## src/rtl/turn_signal_pkg.sv

```systemverilog
// -----------------------------------------------------------------------------
// turn_signal_pkg
// Shared definitions for the turn signal controller:
//   - state encoding (state_t and the ST_* localparams)
//   - width of the comfort blink counter
//   - level_state(): the fixed priority ordering of the level inputs
//   - is_comfort(): true for the two tap-started comfort states
// -----------------------------------------------------------------------------
package turn_signal_pkg;

  typedef logic [2:0] state_t;

  localparam state_t ST_IDLE   = 3'd0;
  localparam state_t ST_LEFT   = 3'd1;
  localparam state_t ST_RIGHT  = 3'd2;
  localparam state_t ST_HAZARD = 3'd3;
  localparam state_t ST_COMF_L = 3'd4;
  localparam state_t ST_COMF_R = 3'd5;

  localparam int COMF_W = 4;

  // Highest-priority state requested by the level inputs alone. ST_IDLE
  // means no level input is asserted, so taps and comfort may take over.
  function automatic state_t level_state(input logic ess, input logic hazard,
                                         input logic left, input logic right);
    if (ess || hazard || (left && right)) return ST_HAZARD;
    else if (left)                        return ST_LEFT;
    else if (right)                       return ST_RIGHT;
    else                                  return ST_IDLE;
  endfunction

  function automatic logic is_comfort(input state_t s);
    return (s == ST_COMF_L) || (s == ST_COMF_R);
  endfunction

endpackage

```

## src/rtl/blink_timebase.sv

```systemverilog
// -----------------------------------------------------------------------------
// blink_timebase
// Phase counter for the blink pattern. cnt runs 0..PERIOD_CYC-1 and wraps;
// restart forces it back to 0 on the next edge.
// Ports:
//   clk      in   system clock
//   rst      in   synchronous active-high reset
//   restart  in   synchronous restart of the phase counter
//   cnt      out  CNT_W  current phase
//   lamp_on  out  1      lit part of the period (cnt < ON_CYC)
//   wrap     out  1      one-cycle pulse on the last cycle of a period
// -----------------------------------------------------------------------------
module blink_timebase #(
  parameter int PERIOD_CYC = 25_000_000,
  parameter int ON_CYC     = 12_500_000,
  parameter int CNT_W      = $clog2(PERIOD_CYC)
) (
  input  logic             clk,
  input  logic             rst,
  input  logic             restart,
  output logic [CNT_W-1:0] cnt,
  output logic             lamp_on,
  output logic             wrap
);

  always_ff @(posedge clk) begin
    // NOTE: state registers use non-blocking assignments so every flop
    // samples values from before the edge, independent of block order.
    if (rst || restart)  cnt <= '0;
    else if (wrap)       cnt <= '0;
    else                 cnt <= cnt + CNT_W'(1);
  end

  assign wrap    = (cnt == CNT_W'(PERIOD_CYC - 1));
  assign lamp_on = (cnt < CNT_W'(ON_CYC));

endmodule

```

## src/rtl/turn_signal_controller.sv

```systemverilog
// -----------------------------------------------------------------------------
// turn_signal_controller
// Left/right/hazard indicator with tap-started comfort blinking.
// Optional build macro: TURN_SIGNAL_SWEEP_EN -- during the lit phase the
// segments of a side light progressively (segment k once cnt >= k*step)
// instead of all together.
// Ports:
//   clk         in   system clock
//   rst         in   synchronous active-high reset
//   sw_left     in   left indicator switch (level)
//   sw_right    in   right indicator switch (level)
//   sw_hazard   in   hazard switch (level)
//   ess_active  in   emergency stop signal (level)
//   tap_left    in   one-cycle comfort request, left
//   tap_right   in   one-cycle comfort request, right
//   led_left    out  N_SEG  left lamp segments (registered)
//   led_right   out  N_SEG  right lamp segments (registered)
//   busy        out  1      state is not IDLE
// -----------------------------------------------------------------------------
module turn_signal_controller
  import turn_signal_pkg::*;
#(
  parameter int PERIOD_CYC     = 25_000_000,
  parameter int ON_CYC         = 12_500_000,
  parameter int N_SEG          = 1,
  parameter int COMFORT_BLINKS = 3
) (
  input  logic             clk,
  input  logic             rst,
  input  logic             sw_left,
  input  logic             sw_right,
  input  logic             sw_hazard,
  input  logic             ess_active,
  input  logic             tap_left,
  input  logic             tap_right,
  output logic [N_SEG-1:0] led_left,
  output logic [N_SEG-1:0] led_right,
  output logic             busy
);

  localparam int CNT_W = $clog2(PERIOD_CYC);

  state_t             state, next_state;
  logic [COMF_W-1:0]  comf_cnt;
  logic               reload;
  logic               restart;
  logic [CNT_W-1:0]   cnt;
  logic               lamp_on;
  logic               wrap;
  logic               left_active, right_active;
  logic [N_SEG-1:0]   seg_mask;

  blink_timebase #(
    .PERIOD_CYC (PERIOD_CYC),
    .ON_CYC     (ON_CYC),
    .CNT_W      (CNT_W)
  ) u_timebase (
    .clk     (clk),
    .rst     (rst),
    .restart (restart),
    .cnt     (cnt),
    .lamp_on (lamp_on),
    .wrap    (wrap)
  );

  // Every state change, and every cycle spent in IDLE, pins the phase to 0
  // so a new pattern always begins with the lit phase.
  assign restart = (next_state != state) || (next_state == ST_IDLE);

  // State register
  always_ff @(posedge clk) begin
    if (rst) state <= ST_IDLE;
    else     state <= next_state;
  end

  // Next-state logic
  always_comb begin
    // NOTE: every variable gets a default before any branch, so no path
    // leaves it unassigned and no latch is inferred.
    next_state = ST_IDLE;
    reload     = 1'b0;
    if (level_state(ess_active, sw_hazard, sw_left, sw_right) != ST_IDLE) begin
      next_state = level_state(ess_active, sw_hazard, sw_left, sw_right);
    end else if (tap_left && !tap_right) begin
      // An opposite-side tap cancels comfort; same side (re)starts it.
      next_state = (state == ST_COMF_R) ? ST_IDLE : ST_COMF_L;
      reload     = (state != ST_COMF_R);
    end else if (tap_right && !tap_left) begin
      next_state = (state == ST_COMF_L) ? ST_IDLE : ST_COMF_R;
      reload     = (state != ST_COMF_L);
    end else if (is_comfort(state)) begin
      // Leave on the wrap that completes the last requested period.
      next_state = (wrap && comf_cnt == COMF_W'(1)) ? ST_IDLE : state;
    end
  end

  // Remaining comfort periods; a reload wins over a coincident wrap.
  always_ff @(posedge clk) begin
    if (rst)                          comf_cnt <= '0;
    else if (reload)                  comf_cnt <= COMF_W'(COMFORT_BLINKS);
    else if (!is_comfort(next_state)) comf_cnt <= '0;
    else if (wrap)                    comf_cnt <= comf_cnt - COMF_W'(1);
  end

  // Output decode
  always_comb begin
    busy         = (state != ST_IDLE);
    left_active  = (state == ST_LEFT)  || (state == ST_HAZARD) || (state == ST_COMF_L);
    right_active = (state == ST_RIGHT) || (state == ST_HAZARD) || (state == ST_COMF_R);
  end

`ifdef TURN_SIGNAL_SWEEP_EN
  localparam int SEG_STEP = ON_CYC / N_SEG;

  always_comb begin
    seg_mask = '0;
    for (int k = 0; k < N_SEG; k++) begin
      seg_mask[k] = lamp_on && (int'(cnt) >= k * SEG_STEP);
    end
  end
`else
  assign seg_mask = {N_SEG{lamp_on}};
`endif

  // Registered lamp drive: one cycle behind cnt.
  always_ff @(posedge clk) begin
    if (rst) begin
      led_left  <= '0;
      led_right <= '0;
    end else begin
      led_left  <= left_active  ? seg_mask : '0;
      led_right <= right_active ? seg_mask : '0;
    end
  end

endmodule

```

## config.mk

```make
export PLATFORM = ihp-sg13g2
export DESIGN_NAME = turn_signal_controller
export DESIGN_NICKNAME = d
export VERILOG_FILES = /design/src/rtl/turn_signal_pkg.sv /design/src/rtl/blink_timebase.sv /design/src/rtl/turn_signal_controller.sv
export SDC_FILE = /design/constraint.sdc
export NUM_CORES = 1
export LEC_CHECK = 0
export ABC_AREA = 1
export BUFFER_PORTS_ARGS = -buffer_cell sg13g2_buf_2
export CORE_MARGIN = 20
export CORE_UTILIZATION = 29
export CTS_CLUSTER_DIAMETER = 80
export DETAILED_ROUTE_END_ITERATION = 8
export GPL_ROUTABILITY_DRIVEN = 0
export GPL_TIMING_DRIVEN = 0
export RECOVER_POWER = 100
export SLEW_MARGIN = 20
export SYNTH_ARGS = -nofsm -noshare
export SYNTH_HDL_FRONTEND = slang
export SYNTH_SLANG_ARGS = --single-unit
```

## constraint.sdc

```tcl
create_clock -name clk -period 2 [get_ports clk]
set_clock_uncertainty 0.1 [all_clocks]
set_input_delay 0.3 -clock clk [delete_from_list [all_inputs] [get_ports clk]]
set_output_delay 0.3 -clock clk [all_outputs]
set_load 0.05 [all_outputs]
```

==> results by group, run 1 <==
Status
  – Outcome: finished, final reports clean

Synthesis
  – Number of instances in the synthesized netlist: between 200 and 250
  – Dominant combinational cell family by area after synthesis: simple AND/OR/NAND/NOR gates
  – Sequential area share after synthesis: between 50% and 60%
  – Xor and xnor fraction of the mapped netlist area: 7.018%
  – Synthesized-area fraction occupied by ao, oa, aoi and oai cells: under 10%
  – Total number of yosys warnings: 1
  – Most common flop cell mapped by yosys: dfrbpq_1
  – Register bit total from synthesis: 34
  – Mean post-synth cell area: around 15 um2
  – Library cell with the largest summed area after synthesis: dfrbpq_1
  – Fraction of the mapped netlist area in simple logic gates: a little under a third
  – Most area-consuming cells after synthesis: dfrbpq_1 (50%), nor2_1 (8.3%), nand2_1 (7.2%)
  – Cell area after technology mapping: roughly 0.0033 mm2
  – Synth unique cells: 26
  – Top-area cell type share of the netlist area: 50.33%
  – Most common library cells after synthesis: nor2_1 (38), dfrbpq_1 (34), nand2_1 (33), inv_1 (32), xnor2_1 (14)
  – Multiplexer share of the synthesized area: 0%
  – Cell with the most instances after synthesis: nor2_1

STA
  – Max Transition Viols Final: 0
  – Finish-stage setup viols: 0
  – Achievable clock frequency: about 550 MHz
  – Post-layout minimum cycle time: roughly 1.8 ns
  – RSZ-0062 raised after global routing: false
  – Setup TNS: 0 ns
  – Slew margin rel.: between 90% and 100%
  – Fin crit share: 90.52%
  – Final count of hold timing violations: 0
  – Worst hold margin: 0.1552 ns
  – Tightest Pin Transition: around 0.22 ns
  – Max-fanout violation count: 0

Setup path
  – Type of the worst setup path: reg2reg
  – RR Startpoint: u_timebase.cnt[0]
  – Worst Path Required: ~2 ns
  – Setup slack of the most critical reg-to-reg path: 0.19 ns
  – Startpoint of the most critical setup path: u_timebase.cnt[0]
  – CP Max Fanout: 5
  – Setup crit start kind: flop
  – Termination of the worst setup path: u_timebase.cnt[24]
  – Crit Reg-Reg Endpoint: u_timebase.cnt[24]
  – Logic depth of the worst register-to-register path: 11
  – Arrival time of the worst setup path: about 1.8 ns
  – Critical Path Sink Type: flop

Pwr
  – Sw power: ~0.00020 W
  – IR Drop Worst-Case VDD: 2.688 mV
  – Cell area power density: 338.2 mW/mm2
  – Fraction of power consumed by the clock network: 26.0%
  – Combinational power share: approximately 3.4%
  – Flop pwr share: 70.6%
  – P_leak: roughly 440 nW
  – Internal power consumption: between 0.001 and 0.0015 W
  – Switching power as a share of total power: between 15 and 20%

Drt
  – Drt wl/cell: approximately 16 um
  – Number of design-rule violations left by the first detailed-router iteration: 38
  – Router iterations before antenna repair: 4
  – Final wirelength: between 4000 and 5000 um
  – Post-DR vias/cell: between 4 and 5
  – Count of vias placed by the detailed router: roughly 1400
  – Final routed DRC violation total: 0
  – ANT nets after route: 0

Layout
  – Number of inserted diodes: 0
  – Fillers: between 700 and 800
  – Final net count: about 300
  – Fraction of final layout cells sized beyond drive strength 1: under 10%
  – Area added between synthesis and finish: 17.32%
  – Layout Utilization: a little over a third
  – Multi-input gate area in the final layout: about 0.0015 mm2
  – Area of all sequential standard cells: around 0.0017 mm2

CTS
  – Buffer type at the clock tree root: buf_4
  – TritonCTS buffer count: 9
  – CTS H-Tree Depth: 3
  – Number of buffers added to fix hold violations after cts: 0
  – Buffer depth of the longest clock path: 2
  – Reg clk slew, reported paths: ~0.040 ns
  – Clock latency reported for the late side of the worst-skew pair: around 0.23 ns
  – Clock Sink Count: 34
  – Clock tree from TritonCTS: built

GRT
  – Overflow left after global routing: 0
  – Wire length of the first global-routing pass: between 7000 and 8000 um
  – Largest net degree at the start of global routing: 9
  – Antenna violations before repair: 0
  – GRT Resource Usage Total: ~3.3%
  – Number of global-route vias before repair: between 1000 and 1500

Die
  – Horizontal die dimension: around 150 um
  – Chip Height: ~150 um
  – Initial core utilization: roughly 30%
  – Count of boundary I/O pins: 11
  – Tap cell count: 0
  – Die footprint: approximately 0.022 mm2
  – # rows: 27
  – Total core area: 0.01088 mm2

Job
  – Maxcap violations: 0

Hold path
  – Class of the tightest hold or removal check: in2reg
  – Worst hold path cell count: 2

Placement
  – Detailed-placement wirelength estimate: roughly 3600 um
  – Total of buffers placed on input and output ports: 10
==> registers in the layout, summed over array words and instances (netlist names) <==
name            cells
led_right           1
led_left            1
u_timebase.cnt     25
state               3
comf_cnt            4
==> metrics by stage <==
stage	area (um2)	cells	total power, W	setup WS, ns
after detailed placement	3654	272	0.0009820	0.002918
after floorplan	3549	260	0.0009666	0.3599
after CTS	3839	289	0.001326	0.02155
after global placement	3640	270	0.0009810	0.06550
final	3883	294	0.001313	0.1896
after global routing	3883	294	0.001363	0.002769
==> layout make-up <==
| cell class | instances | share of cell area, % |
|---|---|---|
| buffer | 2 | 0.3738 |
| clock buffer | 9 | 3.364 |
| clock inverter | 6 | 0.8411 |
| inverter | 33 | 4.720 |
| multi-input combinational | 157 | 37.48 |
| sequential | 34 | 42.90 |
| tie | 34 | 6.355 |
| timing repair buffer | 19 | 3.972 |
==> power by group through the flow <==
stage	sequential [W]	clock, W	combinational (W)
2_1_floorplan	0.000941	0	0.0000254
3_3_place_gp	0.000938	0	0.0000432
3_5_place_dp	0.000938	0	0.0000441
4_1_cts	0.000927	0.000356	0.0000442
5_1_grt	0.000926	0.000386	0.0000508
6_report	0.000927	0.000341	0.0000450
==> cell usage in the layout (no fill, tap or decap) <==
cell      instances
a21oi_1          12
a221oi_1          2
a22oi_1           2
and2_1            2
and3_1            1
buf_1            12
buf_2             9
buf_4             9
dfrbpq_1         34
inv_1            37
inv_2             2
nand2_1          32
nand2_2           2
nand2b_1          7
nand3_1          12
nand3b_1          1
nand4_1           3
nor2_1           37
nor2_2            2
nor2b_1           8
nor3_1            8
nor3_2            4
nor4_1            1
o21ai_1           4
or3_1             1
tiehi            34
xnor2_1          14
xor2_1            2
==> timing repair <==
action / 4_1_cts / 5_1_grt
endpoints found under the setup margin: 2 / 16
setup buffers: 2 / 5
hold endpoints to repair: 0 / 0
resized for setup: 0 / 6
pin swaps: 1 / 3
==> cell families after synthesis <==
group | count (synthesis)
flops | 34
compound gates | 20
buf+inv | 35
xor+xnor | 16
simple gates | 121
other cells | 1
==> layer usage <==
layer   up-vias  routed length (um)  track usage (%)
Metal5        -                   0                0
Metal4        0                  85                0
Metal3       27                1985            5.563
Metal1      840                   -                -
Metal2      561                2684            7.692
==> how the worst min path moves through the flow <==
| stage | from | end | slack, ns |
|---|---|---|---|
| 6_report | rst | state[0] | 0.16 |
| 5_1_grt | rst | comf_cnt[0] | 0.15 |
| 4_1_cts | rst | state[0] | 0.15 |
| 3_5_place_dp | u_timebase.cnt[0] | u_timebase.cnt[0] | 0.18 |
| 3_3_place_gp | u_timebase.cnt[0] | u_timebase.cnt[0] | 0.18 |
| 2_1_floorplan | u_timebase.cnt[0] | u_timebase.cnt[0] | 0.17 |
==> worst max-delay path, cell delays in order (launching register included) <==
cell and delay (ns):
dfrbpq_1 0.21, nand2_2 0.09, nor3_2 0.17, nand4_1 0.14, buf_2 0.12, nor3_2 0.14
nand4_1 0.14, buf_1 0.14, nor3_1 0.19, nand3_1 0.11, nand2_1 0.06, nor2b_1 0.09
No activity file was read; power rests on OpenSTA's default activity.
==> run 2, diff against run 1 <==
==> constraint.sdc (replaced) <==
create_clock -name clk -period 2 [get_ports clk]
set_clock_uncertainty 0.1 [all_clocks]
set_input_delay 0.1 -clock clk [delete_from_list [all_inputs] [get_ports clk]]
set_output_delay 0.1 -clock clk [all_outputs]
set_load 0.05 [all_outputs]
==> run 2 against run 1 <==
  * Sequential share of layout area down 0.36 points
  * Largest cell class unchanged
  * Critical path type unchanged
  * Core utilization rose by 0.30 points
  * Design area is 0.84% higher
  * Worst setup slack got worse by 0.0016 ns
  * Largest power group unchanged
==> results by group, run 2 (synthesis results as in run 1) <==
Pwr
  – Sw power: 0.0002012 W (about the same)
  – Internal power consumption: 0.001114 W (+0.19%)
  – Combinational power share: 3.6% (+0.2 points)
  – Flop pwr share: 70.5% (about the same)
  – P_leak: 442.3 nW (-0.27%)
  – Cell area power density: 335.9 mW/mm2 (-0.68%)
  – Fraction of power consumed by the clock network: 25.9% (about the same)
  – Switching power as a share of total power: 15.29% (-0.024 points)
  – IR Drop Worst-Case VDD: 2.504 mV (-6.8%)

Setup path
  – Termination of the worst setup path: u_timebase.cnt[24]
  – Worst Path Required: 2.01 ns (about the same)
  – Logic depth of the worst register-to-register path: 11 (unchanged)
  – Type of the worst setup path: reg2reg
  – Startpoint of the most critical setup path: u_timebase.cnt[0]
  – Setup crit start kind: flop
  – Critical Path Sink Type: flop
  – RR Startpoint: u_timebase.cnt[0]
  – CP Max Fanout: 5 (unchanged)
  – Setup slack of the most critical reg-to-reg path: 0.19 ns (about the same)
  – Crit Reg-Reg Endpoint: u_timebase.cnt[24]
  – Arrival time of the worst setup path: 1.82 ns (about the same)

Layout
  – Number of flip-flops under the largest register name: 25 (unchanged)
  – Fraction of final layout cells sized beyond drive strength 1: 9.459% (-0.064 points)
  – Largest regs: u_timebase.cnt: 25 flops, comf_cnt: 4 flops, state: 3 flops
  – Final net count: 300 (+0.67%)
  – Area added between synthesis and finish: 18.31%
  – Register containing the most flip-flops in the final layout: u_timebase.cnt
  – Fillers: 728 (-0.41%)
  – Number of inserted diodes: 0 (unchanged)
  – Layout Utilization: 36.00% (+0.30 points)
  – Final standard cell area without fillers: 0.003915 mm2 (+0.84%)
  – Leading cell types in the layout, fill and taps excluded: inv_1 (37), nor2_1 (37), dfrbpq_1 (34), tiehi (34), nand2_1 (32)
  – Final non-filler cell total: 296 (+0.68%)

STA
  – Post-layout minimum cycle time: 1.812 ns (+0.001605 ns)
  – Setup TNS: 0 ns (unchanged)
  – Max-fanout violation count: 0 (unchanged)
  – Achievable clock frequency: 551.9 MHz (about the same)
  – Final count of hold timing violations: 0 (unchanged)
  – Fin crit share: 90.60% (about the same)
  – Max Transition Viols Final: 0 (unchanged)
  – Worst Setup Slack, final: 0.1879 ns (-0.001605 ns)
  – Slew margin rel.: 91.10% (unchanged)
  – Finish-stage setup viols: 0 (unchanged)
  – RSZ-0062 raised after global routing: false
  – Tightest Pin Transition: 0.2232 ns (unchanged)

CTS
  – Buffer depth of the longest clock path: 2 (unchanged)
  – Buffer type at the clock tree root: buf_4
  – TritonCTS buffer count: 9 (unchanged)
  – Clock Sink Count: 34 (unchanged)
  – Clock latency reported for the late side of the worst-skew pair: 0.23 ns (about the same)
  – Clock tree from TritonCTS: built
  – CTS H-Tree Depth: 3 (unchanged)
  – Reg clk slew, reported paths: 0.04 ns (about the same)

Drt
  – ANT nets after route: 0 (unchanged)
  – Total Metal4 wirelength after detailed routing: 89 um (+4.7%)
  – Post-DR vias/cell: 4.858 (about the same)
  – Sum of routed wire segments on Metal2: 2710 um (+0.97%)
  – Final wirelength: 4774 um (+0.40%)
  – Count of vias placed by the detailed router: 1438 (+0.70%)
  – Final routed DRC violation total: 0 (unchanged)
  – Router iterations before antenna repair: 4 (unchanged)
  – Number of design-rule violations left by the first detailed-router iteration: 50 (+32%)
  – Amount of wire on Metal3 after detailed routing: 1974 um (-0.55%)
  – Drt wl/cell: 16.13 um (-0.28%)

Placement
  – Area of placed instances: 0.003654 mm2 (unchanged)
  – Placed insts: 272 (unchanged)
  – Detailed-placement wirelength estimate: 3558 um (unchanged)
  – Post-Place Setup Slack: 0.002918 ns (unchanged)
  – Total of buffers placed on input and output ports: 10 (unchanged)

Die
  – Total core area: 0.01088 mm2 (unchanged)
  – Tap cell count: 0 (unchanged)
  – Initial core utilization: 30.43% (unchanged)
  – Horizontal die dimension: 146.8 um (unchanged)
  – Die footprint: 0.02156 mm2 (unchanged)
  – Count of boundary I/O pins: 11 (unchanged)
  – # rows: 27 (unchanged)
  – Chip Height: 146.8 um (unchanged)

GRT
  – Number of global-route vias before repair: 1427 (+0.14%)
  – Largest net degree at the start of global routing: 9 (unchanged)
  – Antenna violations before repair: 0 (unchanged)
  – GRT Resource Usage Total: 3.258% (+0.0046 points)
  – Overflow left after global routing: 0 (unchanged)
  – Wire length of the first global-routing pass: 7790 um (+0.28%)

Status
  – Outcome: finished, final reports clean

Job
  – Maxcap violations: 0 (unchanged)

Hold path
  – Class of the tightest hold or removal check: in2reg
==> run 2: cell types whose count changed in the layout (fill, tap and decap cells not counted), sizes merged <==
cell and delta:
dlygate4sd3 +2
==> run 2: repair_timing <==
action | CTS | global route
endpoints found under the hold margin | 6 | 1
setup buffers | 2 | 5
hold buffers | 1 | 1
gates resized for setup | 0 | 6
gates cloned | 0 | 0
pin swaps | 1 | 3
setup endpoints to repair | 2 | 16
==> run 2: area by class of cell <==
class	instances	area, um2	area share (%)
Buffer	2	14.52	0.3707
Clock buffer	9	130.6	3.336
Clock inverter	6	32.66	0.8341
Inverter	33	183.3	4.680
Multi-Input combinational cell	157	1455	37.16
Sequential cell	34	1666	42.54
Tie cell	34	246.8	6.302
Timing Repair Buffer	21	186.9	4.773
==> run 2: metrics by stage <==
step                      hold WS, ns  total power, W
after global routing         0.003712        0.001365
after CTS                   0.0001127        0.001328
after global placement         0.1820       0.0009810
final                         0.01377        0.001315
after floorplan               0.05272       0.0009666
after detailed placement       0.1848       0.0009820
==> run 2: worst min path at each step <==
stage                                 start                end  cells past startpoint
final                            ess_active           state[0]                      3
after global routing             ess_active           state[0]                      3
after CTS                           sw_left           state[0]                      3
after detailed placement  u_timebase.cnt[0]  u_timebase.cnt[0]                      1
after global placement    u_timebase.cnt[0]  u_timebase.cnt[0]                      1
after floorplan                         rst           state[0]                      1
==> run 2: power by group through the flow <==
stage | combinational, W | sequential [W] | clock [W]
final | 0.0000473 | 0.000927 | 0.000341
after CTS | 0.0000454 | 0.000927 | 0.000356
after detailed placement | 0.0000441 | 0.000938 | 0
after global placement | 0.0000432 | 0.000938 | 0
after global routing | 0.0000531 | 0.000926 | 0.000386
after floorplan | 0.0000254 | 0.000941 | 0
==> run 2: worst max-delay path: stages, from the launching register on <==
cell	delay, ns
dfrbpq_1	0.21
nand2_2	0.09
nor3_2	0.17
nand4_1	0.14
buf_2	0.12
nor3_2	0.14
nand4_1	0.14
buf_1	0.14
nor3_1	0.19
nand3_1	0.11
nand2_1	0.06
nor2b_1	0.09
==> run 2: layer usage <==
layer / GRT usage (%) / vias to the layer above / share of wire, %
Metal1: - / 845 / -
Metal2: 7.735 / 566 / 57
Metal3: 5.547 / 27 / 41
Metal4: 0 / 0 / 1.9
Metal5: 0 / - / 0
==> run 3, diff against run 2 <==
--- a/config.mk
+++ b/config.mk
@@ -12,7 +12,6 @@
 export CTS_CLUSTER_DIAMETER = 80
 export DETAILED_ROUTE_END_ITERATION = 8
 export GPL_ROUTABILITY_DRIVEN = 0
-export GPL_TIMING_DRIVEN = 0
 export RECOVER_POWER = 100
 export SLEW_MARGIN = 20
 export SYNTH_ARGS = -nofsm -noshare
==> constraint.sdc (replaced) <==
create_clock -name clk -period 1.46 [get_ports clk]
set_clock_uncertainty 0.1 [all_clocks]
set_input_delay 0.073 -clock clk [delete_from_list [all_inputs] [get_ports clk]]
set_output_delay 0.073 -clock clk [all_outputs]
set_load 0.05 [all_outputs]
==> run 3 against run 2 <==
  * Combinational power is 99% higher
  * Highest routed layer unchanged
  * Critical path depth is 1 higher
  * The run now ends with negative setup slack unresolved
  * Sequential power is 37% higher
  * Largest cell class unchanged
  * Die area is the same
  * Power increased by 40%
  * Routed wire length up 26%
  * Via count increased by 22%
==> results by group, run 3 (synthesis results as in run 1) <==
CTS
  – Buffer depth of the longest clock path: 2 (unchanged)
  – CTS H-Tree Depth: 3 (unchanged)
  – TritonCTS buffer count: 9 (unchanged)
  – Buffer type at the clock tree root: buf_4
  – Reg clk slew, reported paths: 0.04 ns (about the same)
  – Clock Sink Count: 34 (unchanged)
  – Clock tree from TritonCTS: built
  – Clock latency reported for the late side of the worst-skew pair: 0.23 ns (about the same)

Setup path
  – RR Startpoint: u_timebase.cnt[0]
  – Logic depth of the worst register-to-register path: 12 (+1)
  – Type of the worst setup path: reg2reg
  – Crit-path most repeated cell: nor3_2
  – Chain of cells forming the critical path: nand2_2, nor3_2, nand4_1, nor3_2, nand4_1, buf_2, buf_2, nor3_2, nand3_1, nand2_1, nand2_2, nor2b_1
  – Critical Path Sink Type: flop
  – Worst Path Required: 1.47 ns (-0.54 ns)
  – Arrival time of the worst setup path: 1.62 ns (-0.20 ns)
  – Slowest library cell on the worst path: dfrbpq_2
  – Crit Reg-Reg Endpoint: u_timebase.cnt[23]
  – Setup crit start kind: flop
  – Slowest cell delay on critical path: 0.19 ns (-0.02 ns)
  – CP Max Fanout: 3 (-2)
  – Setup slack of the most critical reg-to-reg path: -0.15 ns (-0.34 ns)

Drt
  – Drt wl/cell: 16.23 um (+0.66%)
  – Final routed DRC violation total: 0 (unchanged)
  – Final wirelength: 6023 um (+26%)
  – Post-DR vias/cell: 4.744 (-2.4%)
  – Router iterations before antenna repair: 4 (unchanged)
  – ANT nets after route: 0 (unchanged)
  – Number of design-rule violations left by the first detailed-router iteration: 79 (+58%)
  – Count of vias placed by the detailed router: 1760 (+22%)

Placement
  – Placed insts: 326 (+20%)
  – Detailed-placement wirelength estimate: 4240 um (+19%)
  – Total of buffers placed on input and output ports: 10 (unchanged)
  – Area of placed instances: 0.004073 mm2 (+11%)

STA
  – Post-layout minimum cycle time: 1.609 ns (-0.2029 ns)
  – Worst hold margin: 0.09834 ns (+0.08457 ns)
  – RSZ-0062 raised after global routing: true
  – Fin crit share: 110.2% (+20 points)
  – Max Transition Viols Final: 0 (unchanged)
  – Max-fanout violation count: 0 (unchanged)
  – Finish-stage setup viols: 26 (+26)
  – Worst Setup Slack, final: -0.1492 ns (-0.3371 ns)
  – Tightest Pin Transition: 0.2302 ns (+0.006938 ns)
  – Achievable clock frequency: 621.4 MHz (+13%)
  – Slew margin rel.: 90.82% (-0.28 points)
  – Final count of hold timing violations: 0 (unchanged)

GRT
  – Antenna violations before repair: 0 (unchanged)
  – Overflow left after global routing: 0 (unchanged)
  – Largest net degree at the start of global routing: 9 (unchanged)
  – GRT Resource Usage Total: 4.099% (+0.84 points)
  – Number of global-route vias before repair: 1756 (+23%)
  – Wire length of the first global-routing pass: 9864 um (+27%)

Layout
  – Number of inserted diodes: 0 (unchanged)
  – Area added between synthesis and finish: 42.82%
  – Number of flip-flops under the largest register name: 25 (unchanged)
  – Final non-filler cell total: 371 (+25%)
  – Leading cell types in the layout, fill and taps excluded: buf_1 (76), inv_1 (36), tiehi (34), dfrbpq_1 (32)
  – Fillers: 687 (-5.6%)
  – Final standard cell area without fillers: 0.004727 mm2 (+21%)
  – Multi-input gate area in the final layout: 0.001586 mm2 (+9.0%)
  – Fraction of final layout cells sized beyond drive strength 1: 20.49% (+11 points)
  – Leading cell type in the layout, fill and taps excluded: buf_1
  – Largest regs: u_timebase.cnt: 25 flops, comf_cnt: 4 flops, state: 3 flops
  – Final net count: 375 (+25%)
  – Register containing the most flip-flops in the final layout: u_timebase.cnt
  – Area of all sequential standard cells: 0.001669 mm2 (+0.22%)

Hold path
  – Class of the tightest hold or removal check: in2reg
  – End of the worst hold path: state[1]
  – Hold_sp: sw_right
  – Worst hold path cell count: 4 (+1)

Die
  – Count of boundary I/O pins: 11 (unchanged)
  – Total core area: 0.01088 mm2 (unchanged)
  – Chip Height: 146.8 um (unchanged)
  – Die footprint: 0.02156 mm2 (unchanged)
  – Initial core utilization: 30.43% (unchanged)
  – Horizontal die dimension: 146.8 um (unchanged)
  – # rows: 27 (unchanged)
  – Tap cell count: 0 (unchanged)

Status
  – Violated checks: negative setup slack
  – Outcome: finished with violations

Pwr
  – Cell area power density: 389.1 mW/mm2 (+16%)
  – P_leak: 403.6 nW (-8.8%)
  – IR Drop Worst-Case VDD: 3.339 mV (+33%)

Job
  – Maxcap violations: 0 (unchanged)
## run 3: cell count changes in the layout (fill, tap and decap cells not counted), moves of 4 or more
| cell | previous run | this run |
|---|---|---|
| buf_1 | 12 | 76 |
| nor2_1 | 37 | 16 |
| nor2_2 | 2 | 23 |
| nand2_1 | 32 | 23 |
| nand2_2 | 2 | 11 |
| buf_2 | 9 | 13 |
| buf_8 | 0 | 4 |
| nor2b_1 | 8 | 4 |
| nor2b_2 | 0 | 4 |
## run 3: report_power, final
part	total, W	internal [W]	switching (W)
clock network	0.000476	0.000238	0.000238
logic	0.0000942	0.0000406	0.0000535
registers	0.00127	0.00127	0.00000249
total	0.00184	0.00155	0.000294
## run 3: worst max-delay path by stage
stage	start	to	slack (ns)	depth (start not counted)
after floorplan	u_timebase.cnt[1]	u_timebase.cnt[24]	-0.17	9
after global placement	u_timebase.cnt[1]	u_timebase.cnt[24]	-0.09	10
after detailed placement	u_timebase.cnt[10]	u_timebase.cnt[22]	-0.17	16
after CTS	u_timebase.cnt[1]	u_timebase.cnt[21]	-0.10	11
after global routing	u_timebase.cnt[0]	u_timebase.cnt[23]	-0.26	12
final	u_timebase.cnt[0]	u_timebase.cnt[23]	-0.15	12
## run 3: layout make-up
cell class	instances	area share, %
clock buffers	9	2.764
tie cells	34	5.221
inverters	33	3.992
multi-input cells	157	33.55
flip-flops and latches	34	35.32
repair buffers	98	18.46
clock inverters	6	0.6910
## run 3: layer usage
layer	vias to the layer above	track usage [%]	wire (um)
Metal5	-	0	0
Metal2	720	10.57	3478
Metal1	1001	-	-
Metal4	0	0	222
Metal3	39	6.344	2322
## run 3: per-stage QoR
stage	utilization [%]	worst slack, ns	setup TNS [ns]	power (W)
floorplan	-	-0.1680	-1.450	0.001325
global placement	37.45	-0.09408	-1.637	0.001350
detailed placement	37.45	-0.1661	-3.323	0.001351
CTS	43.03	-0.1043	-1.471	0.001855
global route	43.46	-0.2636	-5.352	0.001900
finish	43.46	-0.1492	-2.389	0.001839
## run 3: what timing repair did
item | CTS | global route
gates resized for setup | 36 | 19
hold buffers | 3 | 0
endpoints found under the setup margin | 25 | 30
setup buffers | 29 | 4
endpoints found under the hold margin | 6 | 0
pin swaps | 7 | 10
## run 3: worst max-delay path: cells and delay by family, from the launching register on
| family | cells | cell delay, ns |
|---|---|---|
| buffers and inverters | 2 | 0.20 |
| and+or+nand+nor | 10 | 1.00 |
| DFF | 1 | 0.19 |
